File: src/rtl/shreg_pkg.sv
// Shared encodings for the universal shift register family.
package shreg_pkg;

  typedef enum logic [1:0] {
    SHREG_HOLD = 2'b00,
    SHREG_SHR  = 2'b01,
    SHREG_SHL  = 2'b10,
    SHREG_LOAD = 2'b11
  } shreg_mode_t;

endpackage : shreg_pkg

File: src/rtl/shreg_shift_counter.sv
// Shift counter: counts shifts modulo WIDTH and pulses word_done on each wrap.
module shreg_shift_counter #(
  parameter  int WIDTH = 8,
  localparam int CW    = $clog2(WIDTH + 1)
) (
  input  logic          clk,
  input  logic          rst,
  input  logic          clr,
  input  logic          shift,
  input  logic          load,
  output logic [CW-1:0] count,
  output logic          word_done
);

  logic [CW-1:0] count_q, count_d;
  logic          done_q, done_d;

  // NOTE: every variable written here gets a default first, so no latch is inferred.
  always_comb begin
    count_d = count_q;
    done_d  = 1'b0;
    if (clr || load) begin
      count_d = '0;
    end else if (shift) begin
      if (count_q == CW'(WIDTH - 1)) begin
        count_d = '0;
        done_d  = 1'b1;
      end else begin
        count_d = count_q + CW'(1);
      end
    end
  end

  // NOTE: state is updated with non-blocking assignments so every flop samples pre-edge values.
  always_ff @(posedge clk or posedge rst) begin
    if (rst) begin
      count_q <= '0;
      done_q  <= 1'b0;
    end else begin
      count_q <= count_d;
      done_q  <= done_d;
    end
  end

  assign count     = count_q;
  assign word_done = done_q;

endmodule : shreg_shift_counter

File: src/rtl/shift_register_univ.sv
// Universal WIDTH-bit shift register: hold / shift right / shift left / load.
// Define SHREG_ROTATE_EN to add the rot input (shifts recirculate instead of taking sin).
module shift_register_univ
  import shreg_pkg::*;
#(
  parameter  int WIDTH = 8,
  localparam int CW    = $clog2(WIDTH + 1)
) (
  input  logic             clk,
  input  logic             rst,
  input  logic             clr,
  input  logic [1:0]       mode,
  input  logic             sin,
  input  logic [WIDTH-1:0] din,
`ifdef SHREG_ROTATE_EN
  input  logic             rot,
`endif
  output logic [WIDTH-1:0] q,
  output logic             sout_r,
  output logic             sout_l,
  output logic [CW-1:0]    count,
  output logic             word_done
);

  if (WIDTH < 2 || WIDTH > 64) begin : g_width_check
    $error("shift_register_univ: WIDTH must be in 2..64");
  end

  shreg_mode_t      mode_e;
  logic [WIDTH-1:0] q_q, q_d;
  logic             shr_fill, shl_fill;
  logic             shift, load;

  assign mode_e = shreg_mode_t'(mode);

`ifdef SHREG_ROTATE_EN
  assign shr_fill = rot ? q_q[0]       : sin;
  assign shl_fill = rot ? q_q[WIDTH-1] : sin;
`else
  assign shr_fill = sin;
  assign shl_fill = sin;
`endif

  // clr dominance over load/shift is resolved inside the counter.
  assign shift = (mode_e == SHREG_SHR) || (mode_e == SHREG_SHL);
  assign load  = (mode_e == SHREG_LOAD);

  always_comb begin
    q_d = q_q;
    if (clr) begin
      q_d = '0;
    end else begin
      case (mode_e)
        SHREG_SHR:  q_d = {shr_fill, q_q[WIDTH-1:1]};
        SHREG_SHL:  q_d = {q_q[WIDTH-2:0], shl_fill};
        SHREG_LOAD: q_d = din;
        default:    q_d = q_q;
      endcase
    end
  end

  always_ff @(posedge clk or posedge rst) begin
    if (rst) q_q <= '0;
    else     q_q <= q_d;
  end

  shreg_shift_counter #(.WIDTH(WIDTH)) u_counter (
    .clk       (clk),
    .rst       (rst),
    .clr       (clr),
    .shift     (shift),
    .load      (load),
    .count     (count),
    .word_done (word_done)
  );

  assign q      = q_q;
  assign sout_r = q_q[0];
  assign sout_l = q_q[WIDTH-1];

endmodule : shift_register_univ

File: config.mk
export PLATFORM = ihp-sg13g2
export DESIGN_NAME = shift_register_univ
export DESIGN_NICKNAME = d
export VERILOG_FILES = /design/src/rtl/shreg_pkg.sv /design/src/rtl/shreg_shift_counter.sv /design/src/rtl/shift_register_univ.sv
export SDC_FILE = /design/constraint.sdc
export NUM_CORES = 1
export LEC_CHECK = 0
export BUFFER_PORTS_ARGS = -buffer_cell sg13g2_buf_2
export CAP_MARGIN = 20
export CORE_AREA = 22 22 85 88
export DETAILED_ROUTE_END_ITERATION = 16
export DIE_AREA = 0 0 107 110
export HOLD_SLACK_MARGIN = 0.05
export SLEW_MARGIN = 20
export SYNTH_ARGS = -nofsm -noshare
export SYNTH_HDL_FRONTEND = slang
export SYNTH_SLANG_ARGS = --single-unit
File: constraint.sdc
create_clock -name clk -period 0.8 [get_ports clk]
set_input_delay 0.12 -clock clk [delete_from_list [all_inputs] [get_ports clk]]
set_output_delay 0.12 -clock clk [all_outputs]
set_load 0.05 [all_outputs]
==> flow_metrics.env, run 1 <==
export IMPL_syn2layout_area_growth_pct=21.01
export IMPL_wl_per_cell_um=31.38
export IMPL_synthSimpleGateAreaFrac_pct=14.15
export IMPL_maxCapViolCount=0
export IMPL_path_cells="buf_2"
export IMPL_reg2reg_from="u_counter.count[0]"
export IMPL_holdCritPathClass="in2reg"
export IMPL_vias=498
export IMPL_drtAntennaViolNets=0
export IMPL_rrSetupSlack_ns=0.15
export IMPL_syn_nets=67
export IMPL_yosysWarningCount=1
export IMPL_irDropWorstVdd_uv=3041
export IMPL_relSlewSlack_pct=93.61
export IMPL_r2r_cells=3
export IMPL_path_max_fanout=4
export IMPL_grt_usage_pct=3.388
export IMPL_die_width_um=107
export IMPL_crit_buf_inv=1
export IMPL_insertion_delay_ns=0.17
export IMPL_worst_pin_slew_ns=0.1603
export IMPL_grt_metal4_usage_pct=0
export IMPL_fin_worst_skew_ns=0.002592
export IMPL_yosys_register_bits=13
export IMPL_cts_path_max_buffers=2
export IMPL_critical_path_depth=1
export IMPL_metal3_usage_pct=4.745
export IMPL_antenna_found_initial=0
export IMPL_nNetsFinal=99
export IMPL_drive_gt1_share_pct=44.05
export IMPL_final_max_slew_violation_count=0
export IMPL_die_height_um=110
export IMPL_drc=0
export IMPL_dp_worst_setup_slack_ns=0.06476
export IMPL_critPathKind="reg2out"
export IMPL_worst_hold_slack_ns=0.08986
export IMPL_drtPass1Iterations=4
export IMPL_syn_avg_cell_area_um2=24.44
export IMPL_postCtsSetupRepairBufs=0
export IMPL_cts_root_buffer="buf_2"
export IMPL_netlist_area_um2=1295
export IMPL_synth_comb_area_leader="multiplexers"
export IMPL_drt_initial_drc_count=36
export IMPL_io_buffers=28
export IMPL_cp_arrival_ns=0.60
export IMPL_rows=17
export IMPL_place_congestion=0.4657
export IMPL_antenna_cells=0
export IMPL_fin_setup_tns_ns=0
export IMPL_setup_ws_ns=0.08302
export IMPL_grt_ovfl_total=0
export IMPL_place_inst=80
export IMPL_cp_slowest_cell="dfrbpq_1"
export IMPL_cts_buffers=3
export IMPL_min_period_ns=0.7170
export IMPL_ys_seq_area_share_pct=49.16
export IMPL_post_route_period_util_pct=89.62
export IMPL_core_area_um2=4041
export IMPL_initial_core_util_pct=32.06
export IMPL_drv_fanout=0
export IMPL_die_area_um2=11770
export IMPL_dpl_hpwl_um=2188
export IMPL_hold_depth=2
export IMPL_grt_pass1_wl_um=4075
export IMPL_slowest_delay_ns=0.25
export IMPL_cp_start_kind="flop"
export IMPL_htreeDepth=1
export IMPL_cts_tree="done"
export IMPL_synth_compound_area_share_pct=4.202
export IMPL_grt_pass1_vias=545
export IMPL_hold_buffers=0
export IMPL_finalSetupViolations=0
export IMPL_max_freq_mhz=1395
export IMPL_synth_cell_types=20
export IMPL_final_hold_violation_count=0
export IMPL_post_cts_resized=0
export IMPL_num_tap_cells=0
export IMPL_power_w=0.001380
export IMPL_synthCells=53
export IMPL_outcome="finished clean"
export IMPL_grtUsagemetal2_pct=9.314
export IMPL_clk_pin_slew_worst_paths_ns=0.07
export IMPL_viasPerCell=5.929
export IMPL_grt_busiest_layer="Metal2"
export IMPL_ioPinCount=29
export IMPL_leakagePower_nw=161.6
export IMPL_end_kind="output pin"
export IMPL_worstHoldStart="clr"
export IMPL_stdcell_count=84
export IMPL_required_ns=0.68
export IMPL_dr_wl_metal3_um=1049
export IMPL_reg2reg_to="u_counter.count[3]"
export IMPL_wl_metal2_um=1548
export IMPL_wl_metal4_um=38
export IMPL_min_to="u_counter.count[0]"
export IMPL_synthXorXnorAreaFrac_pct=1.120
export IMPL_power_density_nw_per_um2=880.6
export IMPL_grt_max_degree=9
export IMPL_crit_family="flip-flops"
export IMPL_wirelength_um=2636
export IMPL_muxShareOfSynthArea_pct=23.53
export IMPL_clock_sinks=13
export IMPL_rsz0062_at_grt="no"
==> power by group <==
group	internal (W)	total, W	switching (W)
Combinational	0.000120	0.000245	0.000125
Sequential	0.000908	0.000927	0.0000189
Clock	0.0000791	0.000208	0.000129
Total	0.00111	0.00138	0.000273
==> per-stage QoR <==
step	util [%]	cell area [µm²]
finish	38.80	1568
global placement	37.99	1535
detailed placement	37.99	1535
global route	38.80	1568
floorplan	-	1295
CTS	38.80	1568
==> cells by family (layout without fill, tap and decap cells) <==
kind of cell / count (synthesis) / count (layout)
compound gates: 5 / 5
xor+xnor: 1 / 1
flops: 13 / 13
mux: 8 / 8
simple gates: 19 / 19
buf+inv: 7 / 38
==> per-layer routing <==
metal / share of wire, % / vias up
Metal1: - / 271
Metal2: 59 / 225
Metal3: 40 / 2
Metal4: 1.4 / 0
Metal5: 0 / -
==> state kept, by name (all words and copies together), names as in the netlist <==
register / flops
u_counter.count: 4
u_counter.word_done: 1
q: 8
==> cell usage in the layout, fill, tap and decap left out, drive strengths merged <==
cell / instances
inv: 3
and2: 2
a221oi: 1
nand2: 1
mux4: 8
and4: 1
nor2b: 8
xor2: 1
dfrbpq: 13
nand2b: 1
and3: 1
nor3: 2
buf: 35
a21oi: 3
nor2: 1
or2: 2
a21o: 1
==> Yosys cell counts <==
cell	number	share of area (%)
and2_1	1	0.70
a221oi_1	1	1.1
nand2_1	1	0.56
and4_1	1	1.1
nor3_1	2	1.4
buf_1	3	1.7
nand2b_1	1	0.70
buf_16	1	3.5
nor2_1	1	0.56
inv_1	2	0.84
dfrbpq_1	13	49
a21o_1	1	0.98
xor2_1	1	1.1
mux4_1	8	24
and3_1	1	0.98
a21oi_1	3	2.1
and2_2	1	0.84
or2_2	2	1.7
buf_8	1	1.8
nor2b_1	8	5.6
==> final cells by class <==
class | instances | area, µm²
clock inverters | 1 | 5.443
multi-input cells | 33 | 557.0
repair buffers | 32 | 330.2
inverters | 2 | 10.89
fillers | 256 | 2473
flip-flops and latches | 13 | 636.9
clock buffers | 3 | 27.22
==> worst max path at each step <==
| stage | startpoint | to |
|---|---|---|
| after floorplan | u_counter.count[0] | u_counter.count[3] |
| after global placement | mode[0] | u_counter.count[3] |
| after detailed placement | mode[0] | q[5] |
| after CTS | q[4] | q[4] |
| after global routing | q[1] | q[1] |
| final | q[4] | q[4] |
No activity file was read; power rests on OpenSTA's default activity.
==> run 2, diff against run 1 <==
--- a/config.mk
+++ b/config.mk
@@ -7,9 +7,9 @@
 export LEC_CHECK = 0
 export BUFFER_PORTS_ARGS = -buffer_cell sg13g2_buf_2
 export CAP_MARGIN = 20
-export CORE_AREA = 22 22 85 88
+export CORE_AREA = 18 18 81 84
 export DETAILED_ROUTE_END_ITERATION = 16
-export DIE_AREA = 0 0 107 110
+export DIE_AREA = 0 0 99 102
 export HOLD_SLACK_MARGIN = 0.05
 export SLEW_MARGIN = 20
 export SYNTH_ARGS = -nofsm -noshare
==> run 2 against run 1 <==
  * Die area shrank 14%
  * Sequential share of layout area is the same
  * Utilization grew 0.30 points
  * Final cell count is the same
  * Clock-buffer cell count is the same
  * Flip-flop and latch count is the same
  * Wire length shrank 0.53%
  * Non-clock buffer count is the same
  * Register-to-register slack lost 0.03 ns
  * Final area is the same
  * Global-route usage grew 0.50 points
  * Largest cell class unchanged
  * Largest power group unchanged
==> flow_metrics.env, run 2 (synthesis gave the netlist of run 1 again) <==
export IMPL_min_to="u_counter.count[0]"
export IMPL_required_ns=0.68
export IMPL_path_max_fanout=4
export IMPL_post_route_period_util_pct=91.27
export IMPL_power_density_nw_per_um2=882.9
export IMPL_cp_start_kind="flop"
export IMPL_insertion_delay_ns=0.18
export IMPL_drv_fanout=0
export IMPL_drt_initial_drc_count=43
export IMPL_path_cells="buf_2"
export IMPL_ioPinCount=29
export IMPL_worst_pin_slew_ns=0.1483
export IMPL_grt_max_degree=9
export IMPL_critPathKind="reg2out"
export IMPL_die_area_um2=10100
export IMPL_cts_root_buffer="buf_2"
export IMPL_drtAntennaViolNets=0
export IMPL_die_height_um=102
export IMPL_final_core_util_pct=39.10
export IMPL_slowest_delay_ns=0.26
export IMPL_postCtsSetupRepairBufs=0
export IMPL_min_period_ns=0.7302
export IMPL_place_congestion=0.4704
export IMPL_post_cts_resized=0
export IMPL_num_tap_cells=0
export IMPL_rsz0062_at_grt="no"
export IMPL_syn2layout_area_growth_pct=21.01
export IMPL_outcome="finished clean"
export IMPL_holdCritPathClass="in2reg"
export IMPL_clk_pin_slew_worst_paths_ns=0.08
export IMPL_layout_common_cells="buf_2 (32), dfrbpq_1 (13), mux4_1 (8), nor2b_1 (8)"
export IMPL_die_width_um=99
export IMPL_grt_pass1_vias=532
export IMPL_leakagePower_nw=160.8
export IMPL_grt_ovfl_total=0
export IMPL_r2r_cells=3
export IMPL_crit_family="flip-flops"
export IMPL_antenna_cells=0
export IMPL_io_buffers=28
export IMPL_fill_cells=252
export IMPL_core_area_um2=4010
export IMPL_clock_sinks=13
export IMPL_initial_core_util_pct=32.31
export IMPL_vias=484
export IMPL_irDropWorstVdd_uv=4349
export IMPL_wirelength_um=2622
export IMPL_worstHoldStart="clr"
export IMPL_cts_path_max_buffers=2
export IMPL_drtPass1Iterations=4
export IMPL_wl_per_cell_um=31.21
export IMPL_drc=0
export IMPL_htreeDepth=1
export IMPL_cts_buffers=3
export IMPL_dpl_hpwl_um=2206
export IMPL_viasPerCell=5.762
export IMPL_cp_slowest_cell="dfrbpq_1"
export IMPL_end_kind="output pin"
export IMPL_fin_setup_tns_ns=0
export IMPL_nNetsFinal=99
export IMPL_cts_tree="done"
export IMPL_antenna_found_initial=0
export IMPL_maxCapViolCount=0
export IMPL_layout_cells_most_common="buf_2"
export IMPL_grt_pass1_wl_um=4075
export IMPL_final_hold_violation_count=0
export IMPL_fin_worst_skew_ns=0.008080
export IMPL_rrSetupSlack_ns=0.12
export IMPL_reg2reg_from="u_counter.count[0]"
export IMPL_rows=17
export IMPL_drive_gt1_share_pct=44.05
export IMPL_final_max_slew_violation_count=0
export IMPL_hold_buffers=0
export IMPL_relSlewSlack_pct=94.09
export IMPL_cp_arrival_ns=0.61
export IMPL_reg2reg_to="u_counter.count[3]"
export IMPL_largest_register_ffs=8
export IMPL_grt_usage_pct=3.890
export IMPL_hold_depth=2
export IMPL_finalSetupViolations=0
export IMPL_crit_buf_inv=1
export IMPL_max_freq_mhz=1370
## run 2: worst register-to-register path: stages, from the launching register on
cell,delay (ns)
dfrbpq_1,0.21
and2_2,0.11
and2_1,0.09
a221oi_1,0.14
## run 2: final cells by class
type / count / area [µm²] / area share, %
clock buffer: 3 / 27.22 / 1.736
clock inverter: 1 / 5.443 / 0.3472
timing repair buffer: 32 / 330.2 / 21.06
sequential: 13 / 636.9 / 40.63
inverter: 2 / 10.89 / 0.6944
multi-input combinational: 33 / 557.0 / 35.53
## run 2: stage by stage
step	std cells	power [W]	cell area (µm²)	hold slack (ns)	setup WS [ns]
detailed placement	80	0.001194	1535	0.2815	0.04010
CTS	84	0.001390	1568	0.09378	0.06282
floorplan	53	0.001121	1295	0.2489	0.009293
global placement	80	0.001189	1535	0.2732	0.04795
global route	84	0.001430	1568	0.08595	0.01490
finish	84	0.001384	1568	0.09382	0.06983
## run 2: how the worst max path moves through the flow
| stage | start | to | slack [ns] | depth (start not counted) |
|---|---|---|---|---|
| 2_1_floorplan | u_counter.count[0] | u_counter.count[3] | 0.009 | 3 |
| 3_3_place_gp | mode[0] | u_counter.count[3] | 0.05 | 4 |
| 3_5_place_dp | mode[0] | u_counter.count[3] | 0.04 | 4 |
| 4_1_cts | q[4] | q[4] | 0.06 | 1 |
| 5_1_grt | q[4] | q[4] | 0.01 | 1 |
| 6_report | q[4] | q[4] | 0.07 | 1 |
## run 2: routing by layer
layer   up-vias  wire length (µm)  global-route usage [%]  share of wire (%)
Metal1      271                 -                       -                  -
Metal2      209              1649                   11.10                 63
Metal3        4               956                   5.091                 36
Metal4        0                17                       0               0.65
Metal5        -                 0                       0                  0
## run 2: power breakdown
group / internal, W / total (W) / switching (W)
combinational: 0.000120 / 0.000245 / 0.000125
sequential: 0.000908 / 0.000927 / 0.0000199
clock: 0.0000793 / 0.000212 / 0.000132
total: 0.00111 / 0.00138 / 0.000277
==> run 3, diff against run 2 <==
--- a/config.mk
+++ b/config.mk
@@ -11,6 +11,7 @@
 export DETAILED_ROUTE_END_ITERATION = 16
 export DIE_AREA = 0 0 99 102
 export HOLD_SLACK_MARGIN = 0.05
+export SETUP_SLACK_MARGIN = 0.5
 export SLEW_MARGIN = 20
 export SYNTH_ARGS = -nofsm -noshare
 export SYNTH_HDL_FRONTEND = slang
==> constraint.sdc (replaced) <==
create_clock -name clk -period 0.8 [get_ports clk]
set_input_delay 0.16 -clock clk [delete_from_list [all_inputs] [get_ports clk]]
set_output_delay 0.16 -clock clk [all_outputs]
set_load 0.05 [all_outputs]
==> run 3 against run 2 <==
  * Clock power decreased by 2%
  * Sequential share of layout area decreased by 7.4 points
  * Worst hold slack improved by 0.070 ns
  * Die area unchanged
  * Worst setup slack improved by 0.045 ns
  * Critical path type is now reg2reg
==> flow_metrics.env, run 3 (synthesis gave the netlist of run 1 again) <==
export IMPL_drtPass1Iterations=4
export IMPL_worst_pin_slew_ns=0.1082
export IMPL_viasPerCell=5.624
export IMPL_maxCapViolCount=0
export IMPL_path_max_fanout=3
export IMPL_syn2layout_area_growth_pct=53.22
export IMPL_antenna_found_initial=0
export IMPL_reg2reg_from="q[3]"
export IMPL_top_layer_used="Metal4"
export IMPL_grt_usage_pct=4.026
export IMPL_cp_start_kind="flop"
export IMPL_insertion_delay_ns=0.17
export IMPL_wl_per_cell_um=28.94
export IMPL_outcome="finished clean"
export IMPL_wl_metal4_um=17
export IMPL_cts_buffers=3
export IMPL_clock_sinks=13
export IMPL_nNetsFinal=108
export IMPL_end_kind="flop"
export IMPL_rsz0062_at_grt="yes"
export IMPL_antenna_cells=0
export IMPL_place_congestion=0.5449
export IMPL_layout_common_cells="buf_2 (18), buf_8 (16), dfrbpq_2 (13), mux4_1 (8)"
export IMPL_drtAntennaViolNets=0
export IMPL_leakagePower_nw=148.3
export IMPL_max_freq_mhz=1460
export IMPL_fin_setup_tns_ns=0
export IMPL_grt_max_degree=9
export IMPL_drv_fanout=0
export IMPL_stdcell_count=93
export IMPL_cts_path_max_buffers=2
export IMPL_layout_cells_most_common="buf_2"
export IMPL_worstHoldStart="clr"
export IMPL_drt_initial_drc_count=20
export IMPL_irDropWorstVdd_uv=4859
export IMPL_hold_depth=2
export IMPL_cp_slowest_cell="dfrbpq_2"
export IMPL_grt_pass1_wl_um=4298
export IMPL_slowest_delay_ns=0.24
export IMPL_final_hold_violation_count=0
export IMPL_dr_wl_metal3_um=1131
export IMPL_reg2reg_to="q[4]"
export IMPL_drc=0
export IMPL_num_tap_cells=0
export IMPL_die_height_um=102
export IMPL_finalSetupViolations=0
export IMPL_die_width_um=99
export IMPL_path_cells="buf_8, mux4_1, nor2b_1"
export IMPL_place_inst=82
export IMPL_relSlewSlack_pct=95.68
export IMPL_post_route_period_util_pct=85.61
export IMPL_clk_pin_slew_worst_paths_ns=0.08
export IMPL_rrSetupSlack_ns=0.12
export IMPL_dpl_hpwl_um=2037
export IMPL_required_ns=0.86
export IMPL_power_density_nw_per_um2=748.6
export IMPL_wl_metal2_um=1542
export IMPL_min_to="u_counter.count[0]"
export IMPL_initial_core_util_pct=32.31
export IMPL_grt_ovfl_total=0
export IMPL_holdCritPathClass="in2reg"
export IMPL_fill_cells=223
export IMPL_htreeDepth=1
export IMPL_min_period_ns=0.6849
export IMPL_r2r_cells=3
export IMPL_grt_pass1_vias=606
export IMPL_final_max_slew_violation_count=0
export IMPL_die_area_um2=10100
export IMPL_wirelength_um=2691
export IMPL_core_area_um2=4010
export IMPL_vias=523
export IMPL_cts_tree="done"
export IMPL_fin_worst_skew_ns=0.01156
export IMPL_hold_buffers=0
export IMPL_drive_gt1_share_pct=63.44
export IMPL_ioPinCount=29
export IMPL_io_buffers=28
export IMPL_largest_register_ffs=8
export IMPL_critPathKind="reg2reg"
export IMPL_rows=17
export IMPL_cts_root_buffer="buf_2"
export IMPL_cp_arrival_ns=0.75
==> run 3: cell types whose count changed in the layout (fill, tap and decap cells not counted), sizes merged <==
cell | before | now
buf | 35 | 44
==> run 3: what timing repair did <==
item / in CTS / in global routing
resized for setup: 38 / 4
setup buffers: 5 / 2
endpoints found under the setup margin: 36 / 28
pin swaps: 4 / 2
==> run 3: layout make-up <==
type / instances / area, µm² / area share [%]
inverter: 2 / 41.73 / 2.102
multi-input combinational: 33 / 580.6 / 29.25
timing repair buffer: 41 / 669.5 / 33.73
sequential: 13 / 660.4 / 33.27
clock buffer: 3 / 27.22 / 1.371
clock inverter: 1 / 5.443 / 0.2742
==> run 3: layer usage <==
metal / global-route usage, % / vias up
Metal5: 0 / -
Metal1: - / 292
Metal3: 6.057 / 6
Metal2: 10.48 / 225
Metal4: 0 / 0
==> run 3: worst max path at each step <==
stage / startpoint / depth (start not counted) / slack, ns / end
global route: q[3] / 3 / 0.08 / q[4]
finish: q[3] / 3 / 0.12 / q[4]
CTS: q[3] / 3 / 0.12 / q[4]
detailed placement: mode[1] / 4 / 0.02 / u_counter.count[3]
global placement: mode[1] / 4 / 0.04 / q[5]
floorplan: u_counter.count[0] / 3 / 0.12 / u_counter.count[3]
==> run 3: through the flow <==
step                      worst slack (ns)  power (W)  utilization, %  hold slack [ns]  cell area [µm²]
after global routing               0.07901   0.001537           49.50           0.1514             1985
after floorplan                     0.1215   0.001146               -           0.2889             1381
after global placement             0.04196   0.001208           39.95           0.2833             1602
after detailed placement           0.02269   0.001212           39.95           0.2835             1602
final                               0.1151   0.001486           49.50           0.1641             1985
after CTS                           0.1165   0.001484           48.51           0.1506             1945
==> run 3: report_power, final <==
| part | switching [W] | internal, W |
|---|---|---|
| clock | 0.000128 | 0.0000792 |
| combinational | 0.000140 | 0.000194 |
| sequential | 0.0000257 | 0.000919 |
==> run 3: worst max-delay path: cells and delay by family, from the launching register on <==
family	cells	cell delay, ns
multiplexers	1	0.16
buffers and inverters	1	0.08
AND/OR/NAND/NOR	1	0.09
flip-flops	1	0.24
